## config.mk

```make
export PLATFORM = ihp-sg13g2
export DESIGN_NAME = imem_boot_loader
export DESIGN_NICKNAME = d
export VERILOG_FILES = /design/src/rtl/imem_boot_loader_pkg.sv /design/src/rtl/imem_boot_loader_byte_packer.sv /design/src/rtl/imem_boot_loader.sv
export SDC_FILE = /design/constraint.sdc
export NUM_CORES = 1
export LEC_CHECK = 0
export ABC_AREA = 0
export BUFFER_PORTS_ARGS = -buffer_cell sg13g2_buf_2
export CORE_AREA = 25 25 204 136
export DETAILED_ROUTE_END_ITERATION = 7
export DIE_AREA = 0 0 229 161
export PLACE_DENSITY = 0.68
export SLEW_MARGIN = 20
export SYNTH_ARGS = -nofsm -noshare
export SYNTH_HDL_FRONTEND = slang
export SYNTH_HIERARCHICAL = 1
export SYNTH_SLANG_ARGS = --single-unit
```

## constraint.sdc

```tcl
create_clock -name clk -period 1.4 [get_ports clk]
set_input_delay 0.07 -clock clk [delete_from_list [all_inputs] [get_ports clk]]
set_output_delay 0.07 -clock clk [all_outputs]
set_load 0.005 [all_outputs]
```

## src/rtl/imem_boot_loader_pkg.sv

```systemverilog
// imem_boot_loader_pkg: shared constants, state encoding and state
// classification helpers for the instruction-memory boot loader.
// Optional feature macro: LOADER_CHECKSUM_EN adds the CKSUM state.
package imem_boot_loader_pkg;

  localparam int unsigned IM_DEPTH = 1024;
  localparam int unsigned ADDR_W   = 10;
  localparam logic [7:0]  MAGIC    = 8'hA5;

  typedef enum logic [2:0] {
    S_WAIT_MAGIC = 3'd0,
    S_LEN_LO     = 3'd1,
    S_LEN_HI     = 3'd2,
    S_DATA       = 3'd3,
`ifdef LOADER_CHECKSUM_EN
    S_CKSUM      = 3'd4,
`endif
    S_RUN        = 3'd5,
    S_ERR        = 3'd6
  } state_t;

  // States in which the loader is willing to take a byte.
  function automatic logic is_rx_state(input state_t s);
    case (s)
      S_WAIT_MAGIC, S_LEN_LO, S_LEN_HI, S_DATA: return 1'b1;
`ifdef LOADER_CHECKSUM_EN
      S_CKSUM:                                  return 1'b1;
`endif
      default:                                  return 1'b0;
    endcase
  endfunction

  // States between the MAGIC byte and the end of the frame.
  function automatic logic is_frame_state(input state_t s);
    case (s)
      S_LEN_LO, S_LEN_HI, S_DATA: return 1'b1;
`ifdef LOADER_CHECKSUM_EN
      S_CKSUM:                    return 1'b1;
`endif
      default:                    return 1'b0;
    endcase
  endfunction

endpackage

```

## src/rtl/imem_boot_loader_byte_packer.sv

```systemverilog
// imem_boot_loader_byte_packer: gathers four bytes into a little-endian word.
// First byte lands in bits [7:0]. word_done/word are combinational so the
// parent can register the write in the cycle after the 4th byte.
module imem_boot_loader_byte_packer (
  input  logic        clk,
  input  logic        resetb,
  input  logic        clear,
  input  logic        byte_valid,
  input  logic [7:0]  byte_data,
  output logic        word_done,
  output logic [31:0] word
);

  logic [1:0]  lane;
  logic [23:0] shift_q;  // the three earlier bytes; the 4th comes straight from byte_data

  assign word_done = byte_valid && (lane == 2'd3);
  assign word      = {byte_data, shift_q};

  // Lane counter and shift assembler; clear drops any partial word.
  always_ff @(posedge clk or negedge resetb) begin
    if (!resetb) begin
      lane    <= 2'd0;
      shift_q <= '0;
    end else if (clear) begin
      lane    <= 2'd0;
    end else if (byte_valid) begin
      // NOTE: non-blocking so lane and shift_q both see pre-edge values.
      lane    <= lane + 2'd1;
      shift_q <= {byte_data, shift_q[23:8]};
    end
  end

endmodule

```

## src/rtl/imem_boot_loader.sv

```systemverilog
// imem_boot_loader: boot-time loader for the RV32I 1024x32 instruction memory.
// Frame: MAGIC, N[7:0], N[15:8], N*4 data bytes (LE words) [, checksum].
// Holds core_resetb low until the frame is written, then releases the core.
// Optional feature macro: LOADER_CHECKSUM_EN (trailing mod-256 sum byte).
module imem_boot_loader
  import imem_boot_loader_pkg::*;
(
  input  logic              clk,
  input  logic              resetb,
  input  logic              rx_valid,
  input  logic [7:0]        rx_data,
  output logic              rx_ready,
  input  logic              load_req,
  output logic              im_we,
  output logic [ADDR_W-1:0] im_waddr,
  output logic [31:0]       im_wdata,
  output logic              core_resetb,
  output logic              busy,
  output logic              err
);

  localparam int unsigned LEN_W = ADDR_W + 1;

`ifdef LOADER_CHECKSUM_EN
  localparam state_t POST_DATA = S_CKSUM;
`else
  localparam state_t POST_DATA = S_RUN;
`endif

  state_t           state, next_state;
  logic             accept, data_accept, last_word;
  logic [7:0]       len_lo;
  logic [15:0]      frame_len;
  logic [LEN_W-1:0] len_words, word_cnt;
  logic             pk_done;
  logic [31:0]      pk_word;
  logic             rx_ready_d, busy_d, err_d, core_resetb_d;

  // A byte offered alongside load_req is never taken.
  assign accept      = rx_valid && rx_ready && !load_req;
  assign data_accept = accept && (state == S_DATA);
  assign frame_len   = {rx_data, len_lo};
  assign last_word   = ((word_cnt + LEN_W'(1)) == len_words);

  imem_boot_loader_byte_packer u_packer (
    .clk        (clk),
    .resetb     (resetb),
    .clear      (load_req),
    .byte_valid (data_accept),
    .byte_data  (rx_data),
    .word_done  (pk_done),
    .word       (pk_word)
  );

`ifdef LOADER_CHECKSUM_EN
  logic [7:0] csum;

  // Running mod-256 sum of the current frame's data bytes.
  always_ff @(posedge clk or negedge resetb) begin
    if (!resetb) begin
      csum <= '0;
    end else if (load_req || (state == S_WAIT_MAGIC)) begin
      csum <= '0;
    end else if (data_accept) begin
      csum <= csum + rx_data;
    end
  end
`endif

  // State register.
  always_ff @(posedge clk or negedge resetb) begin
    if (!resetb) state <= S_WAIT_MAGIC;
    else         state <= next_state;
  end

  // Next state: load_req overrides everything, otherwise advance per accepted byte.
  always_comb begin
    // NOTE: default first so every path assigns next_state and no latch is inferred.
    next_state = state;
    if (load_req) begin
      next_state = S_WAIT_MAGIC;
    end else if (accept) begin
      case (state)
        S_WAIT_MAGIC: if (rx_data == MAGIC) next_state = S_LEN_LO;
        S_LEN_LO:     next_state = S_LEN_HI;
        S_LEN_HI: begin
          if (frame_len == 16'd0)                next_state = POST_DATA;
          else if (frame_len > 16'(IM_DEPTH))    next_state = S_ERR;
          else                                   next_state = S_DATA;
        end
        S_DATA:       if (pk_done && last_word) next_state = POST_DATA;
`ifdef LOADER_CHECKSUM_EN
        S_CKSUM:      next_state = (rx_data == csum) ? S_RUN : S_ERR;
`endif
        default:      next_state = state;
      endcase
    end
  end

  // Output decode from the upcoming state; the core is released one cycle
  // after the final data write, but directly after a checksum or N==0 frame.
  always_comb begin
    rx_ready_d    = is_rx_state(next_state);
    busy_d        = is_frame_state(next_state);
    err_d         = (next_state == S_ERR);
    core_resetb_d = (next_state == S_RUN) && (state != S_DATA);
  end

  // Registered outputs and the IM write port.
  always_ff @(posedge clk or negedge resetb) begin
    if (!resetb) begin
      rx_ready    <= 1'b1;
      busy        <= 1'b0;
      err         <= 1'b0;
      core_resetb <= 1'b0;
      im_we       <= 1'b0;
      im_wdata    <= '0;
    end else begin
      rx_ready    <= rx_ready_d;
      busy        <= busy_d;
      err         <= err_d;
      core_resetb <= core_resetb_d;
      im_we       <= pk_done;
      if (pk_done) im_wdata <= pk_word;
    end
  end

  // Length capture, word counter and write address.
  always_ff @(posedge clk or negedge resetb) begin
    if (!resetb) begin
      im_waddr  <= '0;
      len_lo    <= '0;
      len_words <= '0;
      word_cnt  <= '0;
    end else if (load_req) begin
      im_waddr  <= '0;
      word_cnt  <= '0;
    end else begin
      if (im_we) im_waddr <= im_waddr + ADDR_W'(1);
      if (accept && (state == S_LEN_LO)) len_lo <= rx_data;
      if (accept && (state == S_LEN_HI)) begin
        len_words <= frame_len[LEN_W-1:0];
        word_cnt  <= '0;
      end else if (pk_done) begin
        word_cnt  <= word_cnt + LEN_W'(1);
      end
    end
  end

endmodule

```

## ihp-sg13g2_excerpts/config.mk

```make
# Excerpt of ihp-sg13g2/config.mk
# The design's config.mk overrides what is set with ?=.
export DONT_USE_CELLS += \
sg13g2_lgcp_1 \
sg13g2_sighold \
sg13g2_slgcp_1 \
sg13g2_dfrbp_2
export IO_PLACER_V ?= Metal2
export IO_PLACER_H ?= Metal3
export CORE_MARGIN ?= 17.5
export PLACE_DENSITY ?= 0.65
export MIN_ROUTING_LAYER    ?= Metal2
export MAX_ROUTING_LAYER    ?= Metal5
```

## ihp-sg13g2_excerpts/tech.lef

```lef
# Excerpt of ihp-sg13g2/lef/sg13g2_tech.lef
LAYER Metal1
  TYPE ROUTING ;
  DIRECTION HORIZONTAL ;
  PITCH 0.42 ;
  WIDTH 0.16 ;
END Metal1
LAYER Metal2
  TYPE ROUTING ;
  DIRECTION VERTICAL ;
  PITCH 0.48 ;
  WIDTH 0.20 ;
END Metal2
LAYER Metal3
  TYPE ROUTING ;
  DIRECTION HORIZONTAL ;
  PITCH 0.42 ;
  WIDTH 0.20 ;
END Metal3
LAYER Metal4
  TYPE ROUTING ;
  DIRECTION VERTICAL ;
  PITCH 0.48 ;
  WIDTH 0.20 ;
END Metal4
LAYER Metal5
  TYPE ROUTING ;
  DIRECTION HORIZONTAL ;
  PITCH 0.42 ;
  WIDTH 0.20 ;
END Metal5
# Excerpt of ihp-sg13g2/lef/sg13g2_stdcell.lef
SITE CoreSite
  CLASS CORE ;
  SIZE 0.48 BY 3.78 ;
END CoreSite
```

## ihp-sg13g2_excerpts/setRC.tcl

```tcl
# Excerpt of ihp-sg13g2/setRC.tcl
# kohm/um and pF/um, for estimates until the routed wires are extracted.
set_layer_rc -layer Metal2 -resistance 2.53519E-03 -capacitance 1.69121E-04
set_layer_rc -layer Metal3 -resistance 1.54329E-03 -capacitance 1.82832E-04
set_layer_rc -layer Metal4 -resistance 6.31424E-04 -capacitance 1.66454E-04
set_layer_rc -layer Metal5 -resistance 6.84051E-04 -capacitance 8.57431E-05
set_wire_rc -signal -resistance 2.07259E-03 -capacitance 1.73072E-04
set_wire_rc -clock -resistance 2.48603E-03 -capacitance 1.44812E-04
```

## ihp-sg13g2_excerpts/cells.lib

```liberty
/* Excerpt of the cell library that the flow read, with its values unchanged. Cells: for some kinds
   of gate, the type with the most total area after synthesis of the first run. It also covers part
   of the worst setup path after synthesis of the first run. Delay tables are given for some arcs of
   that path. Further tables are examples, with their first few index points only. Everything else
   is left out. */
/* ihp-sg13g2/lib/sg13g2_stdcell_typ_1p20V_25C.lib */
library (sg13g2_stdcell_typ_1p20V_25C) {
  delay_model : table_lookup;
  capacitive_load_unit (1,pf);
  leakage_power_unit : "1pW";
  time_unit : "1ns";
  voltage_unit : "1V";
  nom_temperature : 25;
  nom_voltage : 1.2;
  operating_conditions (sg13g2_stdcell_typ_1p20V_25C) {
    process : 1;
    temperature : 25;
    voltage : 1.2;
  }
  power_lut_template (POWER_7x7ds1) {
    variable_1 : input_transition_time;
    variable_2 : total_output_net_capacitance;
  }
  lu_table_template (TIMING_DELAY_7x7ds1) {
    variable_1 : input_net_transition;
    variable_2 : total_output_net_capacitance;
  }
  power_lut_template (passive_POWER_7x1ds1) {
    variable_1 : input_transition_time;
  }
  cell (sg13g2_buf_1) {
    area : 7.2576;
    pin (X) {
      direction : "output";
      function : "A";
      timing () {
        related_pin : "A";
        timing_sense : positive_unate;
        timing_type : combinational;
        cell_rise (TIMING_DELAY_7x7ds1) {
          index_1 ("0.0186, 0.0966, 0.174, 0.3294, 0.6408, 1.263, 2.5074");
          index_2 ("0.001, 0.0234, 0.039, 0.0648, 0.108, 0.18, 0.3");
          values ( \
            "0.0497009, 0.115315, 0.158891, 0.230819, 0.350969, 0.551218, 0.884669", \
            "0.0829743, 0.149228, 0.192875, 0.26469, 0.385024, 0.585176, 0.91895", \
            "0.103788, 0.170779, 0.214343, 0.286279, 0.406452, 0.606907, 0.940268", \
            "0.132908, 0.202704, 0.246186, 0.317797, 0.437829, 0.63809, 0.971759", \
            "0.172056, 0.249008, 0.292117, 0.363637, 0.483223, 0.683356, 1.01661", \
            "0.224761, 0.315172, 0.358203, 0.429152, 0.5489, 0.747993, 1.08054", \
            "0.295565, 0.406667, 0.45348, 0.525325, 0.64542, 0.845755, 1.1786" \
          );
        }
      }
    }
    pin (A) {
      direction : "input";
      capacitance : 0.00226339;
    }
  }
  cell (sg13g2_dfrbpq_1) {
    area : 48.9888;
    cell_leakage_power : 510.516;
    pin (Q) {
      direction : "output";
      function : "IQ";
      timing () {
        related_pin : "CLK";
        timing_sense : non_unate;
        timing_type : rising_edge;
        cell_fall (TIMING_DELAY_7x7ds1) {
          index_1 ("0.0186, 0.0966, 0.174, 0.3294, 0.6408, 1.263, 2.5074");
          index_2 ("0.001, 0.0234, 0.039, 0.0648, 0.108, 0.18, 0.3");
          values ( \
            "0.154285, 0.209118, 0.243731, 0.300859, 0.396453, 0.555453, 0.820278", \
            "0.191894, 0.246853, 0.281603, 0.338701, 0.434144, 0.593605, 0.857955", \
            "0.217177, 0.272107, 0.306819, 0.363899, 0.459339, 0.618299, 0.883161", \
            "0.253708, 0.308658, 0.343414, 0.400468, 0.495945, 0.654813, 0.919667", \
            "0.304544, 0.359502, 0.394272, 0.451322, 0.546755, 0.705678, 0.97054", \
            "0.373717, 0.428682, 0.463415, 0.520528, 0.615938, 0.774976, 1.03977", \
            "0.460282, 0.51517, 0.549932, 0.607023, 0.702482, 0.861511, 1.12629" \
          );
        }
      }
    }
    pin (CLK) {
      direction : "input";
      capacitance : 0.00276968;
      internal_power () {
        rise_power (passive_POWER_7x1ds1) {
          index_1 ("0.0186, 0.0966");
          values ( \
            "0.0110468, 0.0106605" \
          );
        }
      }
    }
    pin (D) {
      direction : "input";
      capacitance : 0.00141962;
    }
    pin (RESET_B) {
      direction : "input";
      capacitance : 0.00508666;
    }
    ff (IQ,IQN) {
      clear : "RESET_B'";
      clocked_on : "CLK";
      next_state : "D";
    }
  }
  cell (sg13g2_mux2_1) {
    area : 18.144;
    cell_leakage_power : 246.339;
    pin (X) {
      direction : "output";
      function : "(!S*A0)+(S*A1)";
      internal_power () {
        related_pin : "S";
        rise_power (POWER_7x7ds1) {
          index_1 ("0.0186, 0.0966, 0.174");
          index_2 ("0.001, 0.0234");
          values ( \
            "0.00907677, 0.00945737", \
            "0.00898543, 0.00934673", \
            "0.00895423, 0.00924473" \
          );
        }
      }
    }
    pin (A0) {
      direction : "input";
      capacitance : 0.00278055;
    }
    pin (A1) {
      direction : "input";
      capacitance : 0.00288461;
    }
    pin (S) {
      direction : "input";
      capacitance : 0.00505031;
    }
  }
  cell (sg13g2_nor2_1) {
    area : 7.2576;
    cell_leakage_power : 82.9235;
    pin (Y) {
      direction : "output";
      function : "!(A+B)";
    }
    pin (A) {
      direction : "input";
      capacitance : 0.00304068;
    }
    pin (B) {
      direction : "input";
      capacitance : 0.00291906;
    }
  }
  cell (sg13g2_xor2_1) {
    area : 14.5152;
    cell_leakage_power : 184.817;
    pin (X) {
      direction : "output";
      function : "(A^B)";
    }
    pin (A) {
      direction : "input";
      capacitance : 0.00574527;
    }
    pin (B) {
      direction : "input";
      capacitance : 0.00513561;
    }
  }
}
```

Yosys cells after proc, flatten, opt, wreduce, memory -nomap -nowiden
Cells that the tools add are included.

storage, ports and cells
  flip-flop bits (word level) = 106
  bits in latches = 0
  memory bits (writable) = 0
  ROM bits = 0
  input port bits = 12
  output and inout port bits = 47
  logic and storage cells = 66
  memories = 0

cells by class
  $add $sub $neg = 3
  $mul = 0
  divide/modulo/power cells = 0
  magnitude comparators = 1
  eq/ne operators = 12
  shift operators = 0
  muxes and demuxes = 16
  bitwise operators = 1
  reductions and logical operators = 20

operators by type and width
  kind                                                                    number
  11-bit 2-to-1 mux                                                       3
  10-bit 2-to-1 mux                                                       2
  3-bit 2-to-1 mux                                                        6
  16-bit by 11-bit > comparator with 1-bit output, second input constant  1
  16-bit logical NOT                                                      1
  3-bit by 2-bit equality test with 1-bit output, second input constant   4
  3-bit case mux with 4 select lines                                      1
  11-bit by 1-bit adder with 11-bit output, second input constant         1
  11-bit equality test                                                    1
  10-bit by 1-bit adder with 10-bit output, second input constant         1
  8-bit equality test, second input constant                              1
  1-bit logical AND                                                       8
  3-bit by 1-bit equality test with 1-bit output, second input constant   2
  3-bit equality test, second input constant                              2
  3-bit logical NOT                                                       2
  2-bit AND reduction                                                     3
  2-bit 2-to-1 mux                                                        2
  2-bit nonzero test                                                      2
  4-bit OR reduction                                                      1
  3-bit by 2-bit != test with 1-bit output, second input constant         1
  3-bit nonzero test                                                      1
  3-bit OR reduction                                                      1
  2-bit by 1-bit adder with 2-bit output, second input constant           1
  2-bit equality test, second input constant                              1
  3 further kinds                                                         4

Longest topological paths before layout
Gate-level depths: netlist of the first run.

  word-level depth = 12
  gate-level depth with buffers = 10

Cells and area by module
The synthesis of the first run kept the hierarchy.

by module, submodules not included
  module                        times used  cells each  area each (um2)  seq. area each (um2)
  imem_boot_loader              1           292         6,484.7          3,919.1
  imem_boot_loader_byte_packer  1           69          1,977.7          1,273.7

Worst setup path after synthesis of the first run
No wires, ideal clock.

  path type = register -> register
  from = reg state[2]
  to = reg im_wdata[10]
  setup time = 0.122 ns
  data arrival time = 1.420 ns
  data required time = 1.278 ns
  slack = -0.142 ns
  stages on the path, launching flop included = 8
  buffers on the path = 2
  path through = dfrbpq_1 nor4_2 nand3_1 inv_1 and3_1 buf_1 buf_1 mux2_1

on the way
  word-level cells in the longest chain between the ends = 3

ends and longest elaborated chain
  element                                         line                                RTL
  from (decl)                                     imem_boot_loader.sv:30              state_t state, next_state;
  from (signal assigned)                          imem_boot_loader.sv:73              else state <= next_state;
  3-bit by 2-bit equality test with 1-bit output  imem_boot_loader.sv:41              assign data_accept = accept && (state == S_DATA);
  1-bit logical AND                               imem_boot_loader.sv:41
  net data_accept                                 imem_boot_loader.sv:31              logic accept, data_accept, last_word;
  1-bit logical AND                               imem_boot_loader_byte_packer.sv:17  assign word_done = byte_valid && (lane == 2'd3);
  net pk_done                                     imem_boot_loader.sv:35              logic pk_done;
  to (signal assigned)                            imem_boot_loader.sv:124             if (pk_done) im_wdata <= pk_word;
  to (decl)                                       imem_boot_loader.sv:16              output logic [31:0] im_wdata,

The timed path passes the listed nets, and every way through them passes these cells.
A chain may end at the register's enable or synchronous reset.

Worst setup path in the final report of the first run
  from = reg state[2]
  to = reg state[1]

on the way
  word-level cells in the longest chain between the ends = 8
  elaborated cells on any way between the ends = 11
  those cells by class = eq/ne (3); mux (4); reduce/logical (4)

ends and longest elaborated chain
  element                                         line                                            RTL
  3-bit by 2-bit equality test with 1-bit output  imem_boot_loader.sv:41, imem_boot_loader.sv:83
  1-bit logical AND                               imem_boot_loader.sv:41
  1-bit logical AND                               imem_boot_loader_byte_packer.sv:17
  1-bit logical AND                               imem_boot_loader.sv:91                          S_DATA: if (pk_done && last_word) next_state = POST_DATA;
  3-bit 2-to-1 mux                                imem_boot_loader.sv:91
  3-bit case mux with 4 select lines (*)          imem_boot_loader.sv:83                          case (state)
  3-bit 2-to-1 mux (*)                            imem_boot_loader.sv:82                          end else if (accept) begin
  3-bit 2-to-1 mux (*)                            imem_boot_loader.sv:80                          if (load_req) begin
  net next_state[1]                               imem_boot_loader.sv:30

The timed path passes the listed nets; every way through them passes the cells marked *.

Use of the excerpt's cells after synthesis of the first run
cells by type
  library cell      number  area of all instances (um2)
  dfrbpq_1          106     5,192.8
  mux2_1            75      1,360.8
  xor2_1            17      246.8
  nor2_1            30      217.7
  buf_1             17      123.4
  other types (26)  116     1,320.9
  all cells         361     8,462.4

Worst setup path after synthesis of the first run, arc by arc
No wires, ideal clock.

start of the path
  path type = register -> register
  launch clock arrival = 0.0000 ns

arc by arc
  library cell  arc       edge in and out  slew at the input (ns)  fanout  load (pF)  arc delay (ns)
  dfrbpq_1      CLK -> Q  rise -> fall     0.0000                  2       0.0079     0.1622
  nor4_2        C -> Y    fall -> rise     0.0342                  6       0.0183     0.2002
  nand3_1       C -> Y    rise -> fall     0.2130                  2       0.0061     0.1412
  inv_1         A -> Y    fall -> rise     0.0899                  6       0.0191     0.1075
  and3_1        B -> X    rise -> rise     0.0939                  7       0.0186     0.1884
  buf_1         A -> X    rise -> rise     0.0914                  10      0.0344     0.1778
  buf_1         A -> X    rise -> rise     0.1484                  10      0.0510     0.2406
  mux2_1        S -> X    rise -> fall     0.2153                  1       0.0014     0.2026

at the end point
  data arrival time = 1.4205 ns
  data required time = 1.2782 ns
  slack = -0.1422 ns

==> key figures, run 1 <==
Timing
  – Fmax: 681 MHz
  – Fin Setup TNS: -0.0688 ns
  – Max-slew violations: 0
  – Final min period: 1.47 ns
  – Worst-margin pin slew: 0.262 ns
  – Fin crit share: 105%
  – Max-fanout violation count: 1
  – Hold WS: 0.0228 ns
  – RSZ-0062 raised after global routing: yes
  – Final Setup Violations: 1
  – Max-slew headroom: 89.6%
  – Setup ws final: -0.0688 ns
  – Final hold violations: 0
  – Skew final: 0.0158 ns

Synth
  – Post-synth top flop: dfrbpq_1
  – Seq cells post-synth: 106
  – Post-synthesis mux area share: 17.0%
  – Register area share after synthesis: 61.4%
  – Syn nets: 373
  – Post-synthesis xor/xnor area fraction: 5.15%
  – Compound-gate portion of the synthesized area: 2.19%
  – Average size of a mapped cell: 23.4 um^2
  – Mapped Area: 8460 um^2
  – Synth cell types: 31
  – Main combinational cell family by area after synthesis: multiplexers
  – Post-synthesis simple-gate area fraction: 10.7%
  – Syn. warnings: 4
  – Post-Syn Instances: 361

Worst setup path
  – FF-to-FF setup slack: -0.07 ns
  – Crit Path Max Fanout: 2
  – Reg2Reg Depth: 14
  – Worst setup SP type: register
  – CP required: 1.57 ns
  – Critical path capture point type: register
  – RR Startpoint: state[2]
  – Crit path arrival time: 1.64 ns
  – WS Path Type: reg -> reg
  – Reg2reg end: state[1]

Clock tree
  – CTS root buffer: buf_8
  – H-tree depth: 4
  – CTS buffer count: 17
  – Clock Tree Buf Depth: 2
  – Clock slew at reported path FFs: 0.03 ns
  – CTS tree: done
  – # clock sinks: 106
  – Clk Latency, worst-skew pair: 0.30 ns

Status
  – Status: complete, but fails checks
  – Violated checks: fanout limit, setup timing

Detailed routing
  – DRT iter0 DRCs: 133
  – Drc violations: 0
  – Post-Route WL: 15400 um
  – Wire per inst: 30.1 um
  – Detailed-route via count: 3111
  – Final ANT Viol Nets: 0
  – Routed vias/inst: 6.08
  – TritonRoute pass-1 iters: 4

Power
  – Total power: 7.62 mW
  – Worst vdd ir: 14900 uV
  – Leak Pwr: 606 nW
  – PwrDens: 727 nW/um^2

Place
  – HPWL after detailed placement: 11700 um
  – Buffers added on ports: 58
  – Placed insts: 460
  – Placed inst area: 9260 um^2
  – Final GP Congestion: 0.507
  – DP Worst Slack: -0.0756 ns

Finish
  – Post-route cell area: 10500 um^2
  – Diode count: 0
  – Non-filler cells, final: 512
  – Layout Utilization: 55.5%
  – Commonest non-fill, non-tap cell in the layout: dfrbpq_1
  – Nets: 520
  – Share of layout cells above drive strength 1: 23.0%
  – Commonest non-fill, non-tap cells in the layout: dfrbpq_1 (105), mux2_1 (74), buf_2 (67)
  – Area delta synth->final: 24.0%

Floorplan
  – Placeable Area: 18900 um^2
  – Die area: 36900 um^2
  – Die W: 229 um
  – Initial Utilization: 44.8%
  – Io pins: 59
  – Die Y: 161 um
  – Tapcell Cnt: 0
  – Core Rows: 28

GRT
  – Largest net degree at the start of global routing: 17
  – Tot GR Track Use: 5.79%
  – Congestion Overflow GR: 0
  – Number of global-route vias before repair: 3421
  – Initial antenna violation count: 0
  – Global-route wire length before repair: 24200 um

Flow run
  – Max-cap violations: 0

Min path
  – HP Class: in -> async
==> registers in the layout, summed over array words and instances, names as in the netlist, 2 cells and up <==
signal	cells
im_wdata	32
im_waddr	10
len_lo	8
state	3
u_packer/lane	2
u_packer/shift_q	24
word_cnt	11
len_words	11
==> layer usage <==
layer / vias to the layer above / routed length, um / track usage (%)
Metal5: - / 0 / 0
Metal4: 0 / 76 / 0
Metal3: 25 / 7570 / 10.3
Metal2: 1448 / 7760 / 13.1
Metal1: 1638 / - / -
==> layout make-up <==
| class | instances | area, um^2 |
|---|---|---|
| fill | 956 | 8410 |
| sequential | 106 | 5190 |
| multi-input combinational | 223 | 3000 |
| timing repair buffer | 148 | 1440 |
| clock buffer | 17 | 749 |
| inverter | 12 | 67.1 |
| clock inverter | 6 | 32.7 |
==> cells in the mapped netlist, types with 2 or more instances <==
library cell | instances | area, um^2
dfrbpq_1 | 106 | 5190
mux2_1 | 75 | 1360
nor2_1 | 30 | 218
buf_1 | 17 | 123
xor2_1 | 17 | 247
nand2_1 | 13 | 94.3
xnor2_1 | 13 | 189
inv_1 | 12 | 65.3
nand3_1 | 12 | 109
o21ai_1 | 8 | 72.6
nand4_1 | 7 | 76.2
a21oi_1 | 5 | 45.4
nor4_1 | 5 | 54.4
and3_1 | 4 | 50.8
mux2_2 | 4 | 79.8
nand2b_1 | 4 | 36.3
nor2b_1 | 4 | 36.3
a21o_1 | 3 | 38.1
and4_1 | 3 | 43.5
nor3_1 | 3 | 27.2
a221oi_1 | 2 | 29.0
and2_1 | 2 | 18.1
buf_16 | 2 | 90.7
nor4_2 | 2 | 43.5
or4_1 | 2 | 29.0
==> worst max path at each step <==
stage                     slack, ns           to  depth (start not counted)     start
after detailed placement      -0.08         busy                          8  state[2]
after floorplan               0.009     rx_ready                          8  state[2]
final                         -0.07     state[1]                         14  state[2]
after CTS                     -0.03     state[1]                          9  state[2]
after global routing          -0.12     state[1]                         14  state[2]
after global placement         0.01  im_wdata[2]                          7  state[2]
==> logic make-up after synthesis <==
| group | after synthesis |
|---|---|
| AO/OA/AOI/OAI | 18 |
| flip-flops | 106 |
| multiplexers | 79 |
| buffers and inverters | 32 |
| XOR/XNOR | 30 |
| AND/OR/NAND/NOR | 96 |
==> worst max-delay path: stages, from the launching register on <==
cell,delay (ns)
dfrbpq_2,0.19
nor4_2,0.16
nand3_1,0.15
buf_1,0.10
buf_1,0.06
buf_2,0.07
buf_1,0.06
buf_2,0.07
buf_1,0.06
buf_1,0.06
buf_1,0.06
buf_1,0.07
buf_1,0.07
buf_1,0.07
o21ai_1,0.09
==> power by group <==
group          internal, mW  switching [mW]  total (mW)
sequential             4.42           0.121        4.55
combinational         0.271           0.233       0.504
clock                  1.72           0.850        2.57
==> timing repair <==
item | 4_1_cts | 5_1_grt
hold endpoints to repair | 5 | 0
setup buffers | 17 | 11
pin swaps | 7 | 11
gates resized for setup | 3 | 28
hold buffers | 3 | 0
setup endpoints to repair | 44 | 73
No activity file was read; power rests on OpenSTA's default activity.
==> run 2: changes to the inputs <==
CORE_AREA = 25 25 247 162   (was 25 25 204 136)
DIE_AREA = 0 0 272 187   (was 0 0 229 161)
PLACE_DENSITY = default   (was 0.68)
==> run 2 against run 1 <==
Final cell count is 4.1% lower. Non-clock buffer count is 21 lower. Power is 0.31% higher. Sequential share of layout area is 1.6 points higher. Worst setup slack better by 0.056 ns. Utilization is 21 points lower. Combinational power is 3% lower. The flow still finishes with violations (fanout limit, setup timing). Global-route usage is 1.6 points lower.
==> key figures, run 2 (synthesized netlist as in run 1, its figures left out) <==
Detailed routing
  – TritonRoute pass-1 iters: 4 (unchanged)
  – Post-Route WL: 15700 um (+2.2%)
  – Drc violations: 0 (unchanged)
  – Wire per inst: 32.1 um (+6.6%)
  – DRT iter0 DRCs: 157 (+18%)
  – Final ANT Viol Nets: 0 (unchanged)
  – Detailed-route via count: 2997 (-3.7%)
  – Routed vias/inst: 6.10 (+0.46%)

Clock tree
  – CTS tree: done
  – # clock sinks: 106 (unchanged)
  – Clk Latency, worst-skew pair: 0.30 ns (about the same)
  – CTS buffer count: 17 (unchanged)
  – Clock slew at reported path FFs: 0.03 ns (about the same)
  – CTS root buffer: buf_8
  – Clock Tree Buf Depth: 2 (unchanged)
  – H-tree depth: 4 (unchanged)
  – CTS Hold Buffers Added: 0 (-3)

Finish
  – Top Registers: im_wdata x32, u_packer/shift_q x24
  – Top reg by flops: im_wdata
  – Largest register FFs: 32 (unchanged)
  – Nets: 499 (-4.0%)
  – Layout Utilization: 34.7% (-21 points)
  – Non-filler cells, final: 491 (-4.1%)
  – Share of layout cells above drive strength 1: 22.0% (-1.1 points)
  – Diode count: 0 (unchanged)
  – Commonest non-fill, non-tap cell in the layout: dfrbpq_1
  – Area delta synth->final: 20.1%
  – Commonest non-fill, non-tap cells in the layout: dfrbpq_1 (105), mux2_1 (75), buf_2 (70)

Floorplan
  – Io pins: 59 (unchanged)
  – Die Y: 187 um (+16%)
  – Die W: 272 um (+19%)
  – Die area: 50900 um^2 (+38%)
  – Core Rows: 35 (+25%)
  – Placeable Area: 29300 um^2 (+55%)
  – Tapcell Cnt: 0 (unchanged)
  – Initial Utilization: 28.9% (-16 points)

Min path
  – Hold EP: len_lo[3]
  – Min-Delay Path Depth: 2
  – HP Class: in -> reg
  – Hold Path Origin: rx_data[3]

Power
  – Worst vdd ir: 11100 uV (-26%)
  – Internal power: 6.41 mW (-0.15%)
  – PwrDens: 753 nW/um^2 (+3.6%)
  – Comb pwr share: 6.4% (-0.2 points)
  – Switching Fraction: 16.2% (+0.38 points)
  – Leak Pwr: 1260 nW (+110%)
  – Sw power: 1.24 mW (+2.7%)
  – Clk pwr share: 34.0% (+0.2 points)
  – Sequential fraction of design power: 59.5% (about the same)

Worst setup path
  – WS Path Type: reg -> reg
  – CP required: 1.58 ns (about the same)
  – FF-to-FF setup slack: -0.01 ns (+0.06 ns)
  – Crit path arrival time: 1.59 ns (-0.05 ns)
  – Reg2reg end: rx_ready
  – Crit Path Max Fanout: 4 (+2)
  – Reg2Reg Depth: 6 (-8)
  – Worst setup SP type: register
  – Critical path capture point type: register
  – RR Startpoint: word_cnt[5]

Status
  – Violated checks: fanout limit, setup timing
  – Status: complete, but fails checks

Timing
  – Max-fanout violation count: 1 (unchanged)
  – Skew final: 0.0121 ns (-0.00372 ns)
  – Fmax: 708 MHz (+4.0%)
  – RSZ-0062 raised after global routing: yes
  – Fin crit share: 101% (-4.0 points)
  – Final Setup Violations: 3 (+2)
  – Final min period: 1.41 ns (-0.0561 ns)
  – Max-slew headroom: 90.5% (+0.94 points)
  – Max-slew violations: 0 (unchanged)
  – Setup ws final: -0.0127 ns (+0.0561 ns)
  – Final hold violations: 0 (unchanged)
  – Worst-margin pin slew: 0.238 ns (-0.0235 ns)

GRT
  – Largest net degree at the start of global routing: 17 (unchanged)
  – Initial antenna violation count: 0 (unchanged)
  – Number of global-route vias before repair: 3384 (-1.1%)
  – Tot GR Track Use: 4.18% (-1.6 points)
  – Global-route wire length before repair: 23900 um (-0.89%)
  – Congestion Overflow GR: 0 (unchanged)

Place
  – Buffers added on ports: 58 (unchanged)
  – DP Worst Slack: 0.00720 ns (+0.0828 ns)
  – Final GP Congestion: 0.520 (+2.6%)
  – HPWL after detailed placement: 12300 um (+4.8%)
  – Placed insts: 460 (unchanged)

Flow run
  – Max-cap violations: 0 (unchanged)
-- run 2: cell types whose count changed in the layout (fill, tap and decap cells not counted), moves of 2 or more --
cell,change
buf_4,-2
buf_8,-5
nand2_1,+2
buf_1,-13
dlygate4sd3_1,-3
nand2_2,-2
buf_2,+3
-- run 2: critical path: stages (launching register included) --
cell      delay (ns)
dfrbpq_1        0.22
nand3_1         0.23
or3_2           0.24
mux2_1          0.12
mux2_1          0.13
nor4_2          0.20
a21o_1          0.16
-- run 2: power by group through the flow --
stage               Sequential, mW  Combinational, mW  Clock (mW)
floorplan                     4.54              0.319           0
global placement              4.58              0.471           0
detailed placement            4.59              0.483           0
CTS                           4.55              0.487        2.66
global route                  4.58              0.546        2.76
finish                        4.55              0.491        2.60
-- run 2: cell type report --
class	count	area [um^2]
Timing Repair Buffer	127	1140
Clock buffer	17	749
Sequential cell	106	5190
Clock inverter	6	32.7
Fill cell	1809	19100
Inverter	12	67.1
Multi-Input combinational cell	223	2980
-- run 2: timing repair --
item                                    CTS  global route
endpoints found under the setup margin    1            47
resized for setup                         0             8
pin swaps                                 3             4
setup buffers                             1             8
-- run 2: stage by stage --
| stage | area, um^2 | hold slack (ns) | TNS [ns] | total power [mW] |
|---|---|---|---|---|
| after global placement | 9270 | 0.297 | 0 | 5.05 |
| final | 10200 | 0.0230 | -0.0322 | 7.65 |
| after CTS | 10100 | 0.00790 | 0 | 7.69 |
| after detailed placement | 9270 | 0.297 | 0 | 5.07 |
| after floorplan | 8480 | 0.126 | 0 | 4.86 |
| after global routing | 10200 | 0.0242 | -0.546 | 7.88 |
-- run 2: per-layer routing --
metal | wire length (um) | track usage, %
Metal2 | 7650 | 9.04
Metal3 | 7990 | 7.79
Metal4 | 104 | 0
Metal5 | 0 | 0
-- run 2: how the worst max path moves through the flow --
| stage | start | end | slack, ns |
|---|---|---|---|
| after CTS | state[2] | busy | 0.009 |
| after floorplan | state[2] | rx_ready | 0.009 |
| after global placement | word_cnt[5] | rx_ready | 0.04 |
| final | word_cnt[5] | rx_ready | -0.01 |
| after detailed placement | word_cnt[5] | state[2] | 0.007 |
| after global routing | state[2] | rx_ready | -0.09 |
==> run 3: changes to the inputs <==
CTS_BUF_LIST = sg13g2_buf_16   (was default)
==> run 3 against run 2 <==
The run ends with fanout limit unresolved. Sequential share of layout area down 0.94 points. First-iteration DRC count up 8.9%. Power up 0.55%.
==> key figures, run 3 (synthesized netlist as in run 1, its figures left out) <==
Detailed routing
  – DR WL Metal4: 128 um (+23%)
  – Metal2 Routed Length: 7640 um (-0.14%)
  – DRT iter0 DRCs: 171 (+8.9%)
  – Wire per inst: 31.9 um (-0.52%)
  – Routed vias/inst: 6.12 (+0.31%)
  – Drc violations: 0 (unchanged)
  – Metal3 wire length: 8040 um (+0.61%)
  – Post-Route WL: 15800 um (+0.49%)
  – Final ANT Viol Nets: 0 (unchanged)
  – Detailed-route via count: 3037 (+1.3%)
  – TritonRoute pass-1 iters: 4 (unchanged)

Finish
  – Area of the multi-input gates: 2980 um^2 (unchanged)
  – Commonest non-fill, non-tap cells in the layout: dfrbpq_1 (105), mux2_1 (75), buf_2 (71)
  – Diode count: 0 (unchanged)
  – Storage cell area: 5190 um^2 (unchanged)
  – Top reg by flops: im_wdata
  – Area delta synth->final: 22.3%
  – Post-route cell area: 10400 um^2 (+1.9%)
  – Non-filler cells, final: 496 (+1.0%)
  – Top Registers: im_wdata x32, u_packer/shift_q x24
  – Nets: 504 (+1.0%)
  – FILL cells: 1791 (-1.0%)
  – Largest register FFs: 32 (unchanged)
  – Share of layout cells above drive strength 1: 22.8% (+0.79 points)
  – Commonest non-fill, non-tap cell in the layout: dfrbpq_1

Flow run
  – Max-cap violations: 0 (unchanged)

GRT
  – Number of global-route vias before repair: 3388 (+0.12%)
  – Global-route wire length before repair: 24000 um (+0.15%)
  – Congestion Overflow GR: 0 (unchanged)
  – Tot GR Track Use: 4.19% (+0.011 points)
  – Initial antenna violation count: 0 (unchanged)
  – Largest net degree at the start of global routing: 17 (unchanged)

Place
  – Buffers added on ports: 58 (unchanged)
  – Placed insts: 460 (unchanged)
  – Final GP Congestion: 0.520 (unchanged)
  – Placed inst area: 9270 um^2 (unchanged)
  – HPWL after detailed placement: 12300 um (unchanged)

Timing
  – Final hold violations: 0 (unchanged)
  – Max-slew violations: 0 (unchanged)
  – Max-slew headroom: 90.3% (-0.17 points)
  – Final Setup Violations: 0 (-3)
  – Worst-margin pin slew: 0.242 ns (+0.00423 ns)
  – Skew final: 0.0145 ns (+0.00241 ns)
  – RSZ-0062 raised after global routing: yes
  – Fmax: 733 MHz (+3.6%)
  – Final min period: 1.36 ns (-0.0489 ns)
  – Fin crit share: 97.4% (-3.5 points)
  – Max-fanout violation count: 1 (unchanged)

Floorplan
  – Placeable Area: 29300 um^2 (unchanged)
  – Die W: 272 um (unchanged)
  – Die Y: 187 um (unchanged)
  – Io pins: 59 (unchanged)
  – Initial Utilization: 28.9% (unchanged)
  – Tapcell Cnt: 0 (unchanged)
  – Die area: 50900 um^2 (unchanged)
  – Core Rows: 35 (unchanged)

Worst setup path
  – Crit Path Max Fanout: 3 (-1)
  – Worst setup SP type: register
  – CP required: 1.50 ns (-0.08 ns)
  – Reg2reg end: state[2]
  – WS Path Type: reg -> reg
  – Crit path arrival time: 1.47 ns (-0.12 ns)
  – FF-to-FF setup slack: 0.04 ns (+0.05 ns)
  – Reg2Reg Depth: 8 (+2)
  – Critical path capture point type: register
  – Critical Path Start: rx_ready
  – RR Startpoint: rx_ready
  – Worst setup path endpoint: state[2]

Clock tree
  – CTS buffer count: 17 (unchanged)
  – Clk Latency, worst-skew pair: 0.22 ns (-0.08 ns)
  – Clock Tree Buf Depth: 2 (unchanged)
  – Clock slew at reported path FFs: 0.03 ns (about the same)
  – # clock sinks: 106 (unchanged)
  – H-tree depth: 4 (unchanged)
  – CTS tree: done
  – CTS root buffer: buf_16

Status
  – Status: complete, but fails checks
  – Violated checks: fanout limit

Min path
  – HP Class: in -> reg

Power
  – Worst vdd ir: 11400 uV (+2.5%)
  – Leak Pwr: 1260 nW (-0.38%)
  – PwrDens: 743 nW/um^2 (-1.3%)
## run 3: cell count changes in the layout (fill, tap and decap cells not counted), sizes merged
cell | before | now
buf | 144 | 149
## run 3: area by class of cell
cell class	count	share of cell area, %
Sequential cell	106	50.2
Multi-Input combinational cell	223	28.8
Timing Repair Buffer	132	12.6
Clock buffer	17	7.45
Inverter	12	0.649
Clock inverter	6	0.316
## run 3: where the power goes
| part | total (mW) | switching, mW | internal, mW |
|---|---|---|---|
| Clock | 2.64 | 0.878 | 1.76 |
| Sequential | 4.56 | 0.130 | 4.43 |
| Combinational | 0.488 | 0.227 | 0.261 |
## run 3: worst min-delay path by stage
stage                      startpoint               end  slack, ns  cells after the start
after global placement            err               err       0.30                      1
final                      rx_data[3]         len_lo[3]        0.1                      2
after CTS                  rx_data[2]      im_wdata[26]       0.08                      2
after detailed placement  core_resetb       core_resetb       0.30                      1
after global routing         load_req          state[1]       0.09                      4
after floorplan              load_req  u_packer/lane[0]       0.13                      1
## run 3: layer usage
| layer | vias up | part of all wire, % | GRT usage [%] |
|---|---|---|---|
| Metal1 | 1600 | - | - |
| Metal2 | 1417 | 48 | 9.12 |
| Metal3 | 18 | 51 | 7.77 |
| Metal4 | 2 | 0.81 | 0 |
| Metal5 | - | 0.088 | 0 |
## run 3: repair_timing
item | CTS | global route
resized for setup | 1 | 17
pin swaps | 5 | 5
hold buffers | 0 | 0
setup buffers | 2 | 11
endpoints found under the hold margin | 0 | 0
endpoints found under the setup margin | 4 | 47
## run 3: critical path, cell delays in order, from the launching register on
cell and delay, ns:
dfrbpq_2 0.18, nor4_2 0.14, nand3_1 0.14, inv_2 0.05, and3_2 0.17, and2_1 0.09, nand4_1 0.13, nor4_2 0.18
a21o_1 0.16
## run 3: stage by stage
step	setup WS [ns]	power (mW)	hold slack, ns	TNS [ns]	utilization (%)
after global placement	0.0416	5.05	0.297	0	31.7
final	0.0363	7.69	0.0994	0	35.4
after global routing	-0.0937	7.92	0.0946	-0.547	35.4
after detailed placement	0.00720	5.07	0.297	0	31.7
after CTS	0.00355	7.73	0.0844	0	34.5
after floorplan	0.00931	4.86	0.126	0	-
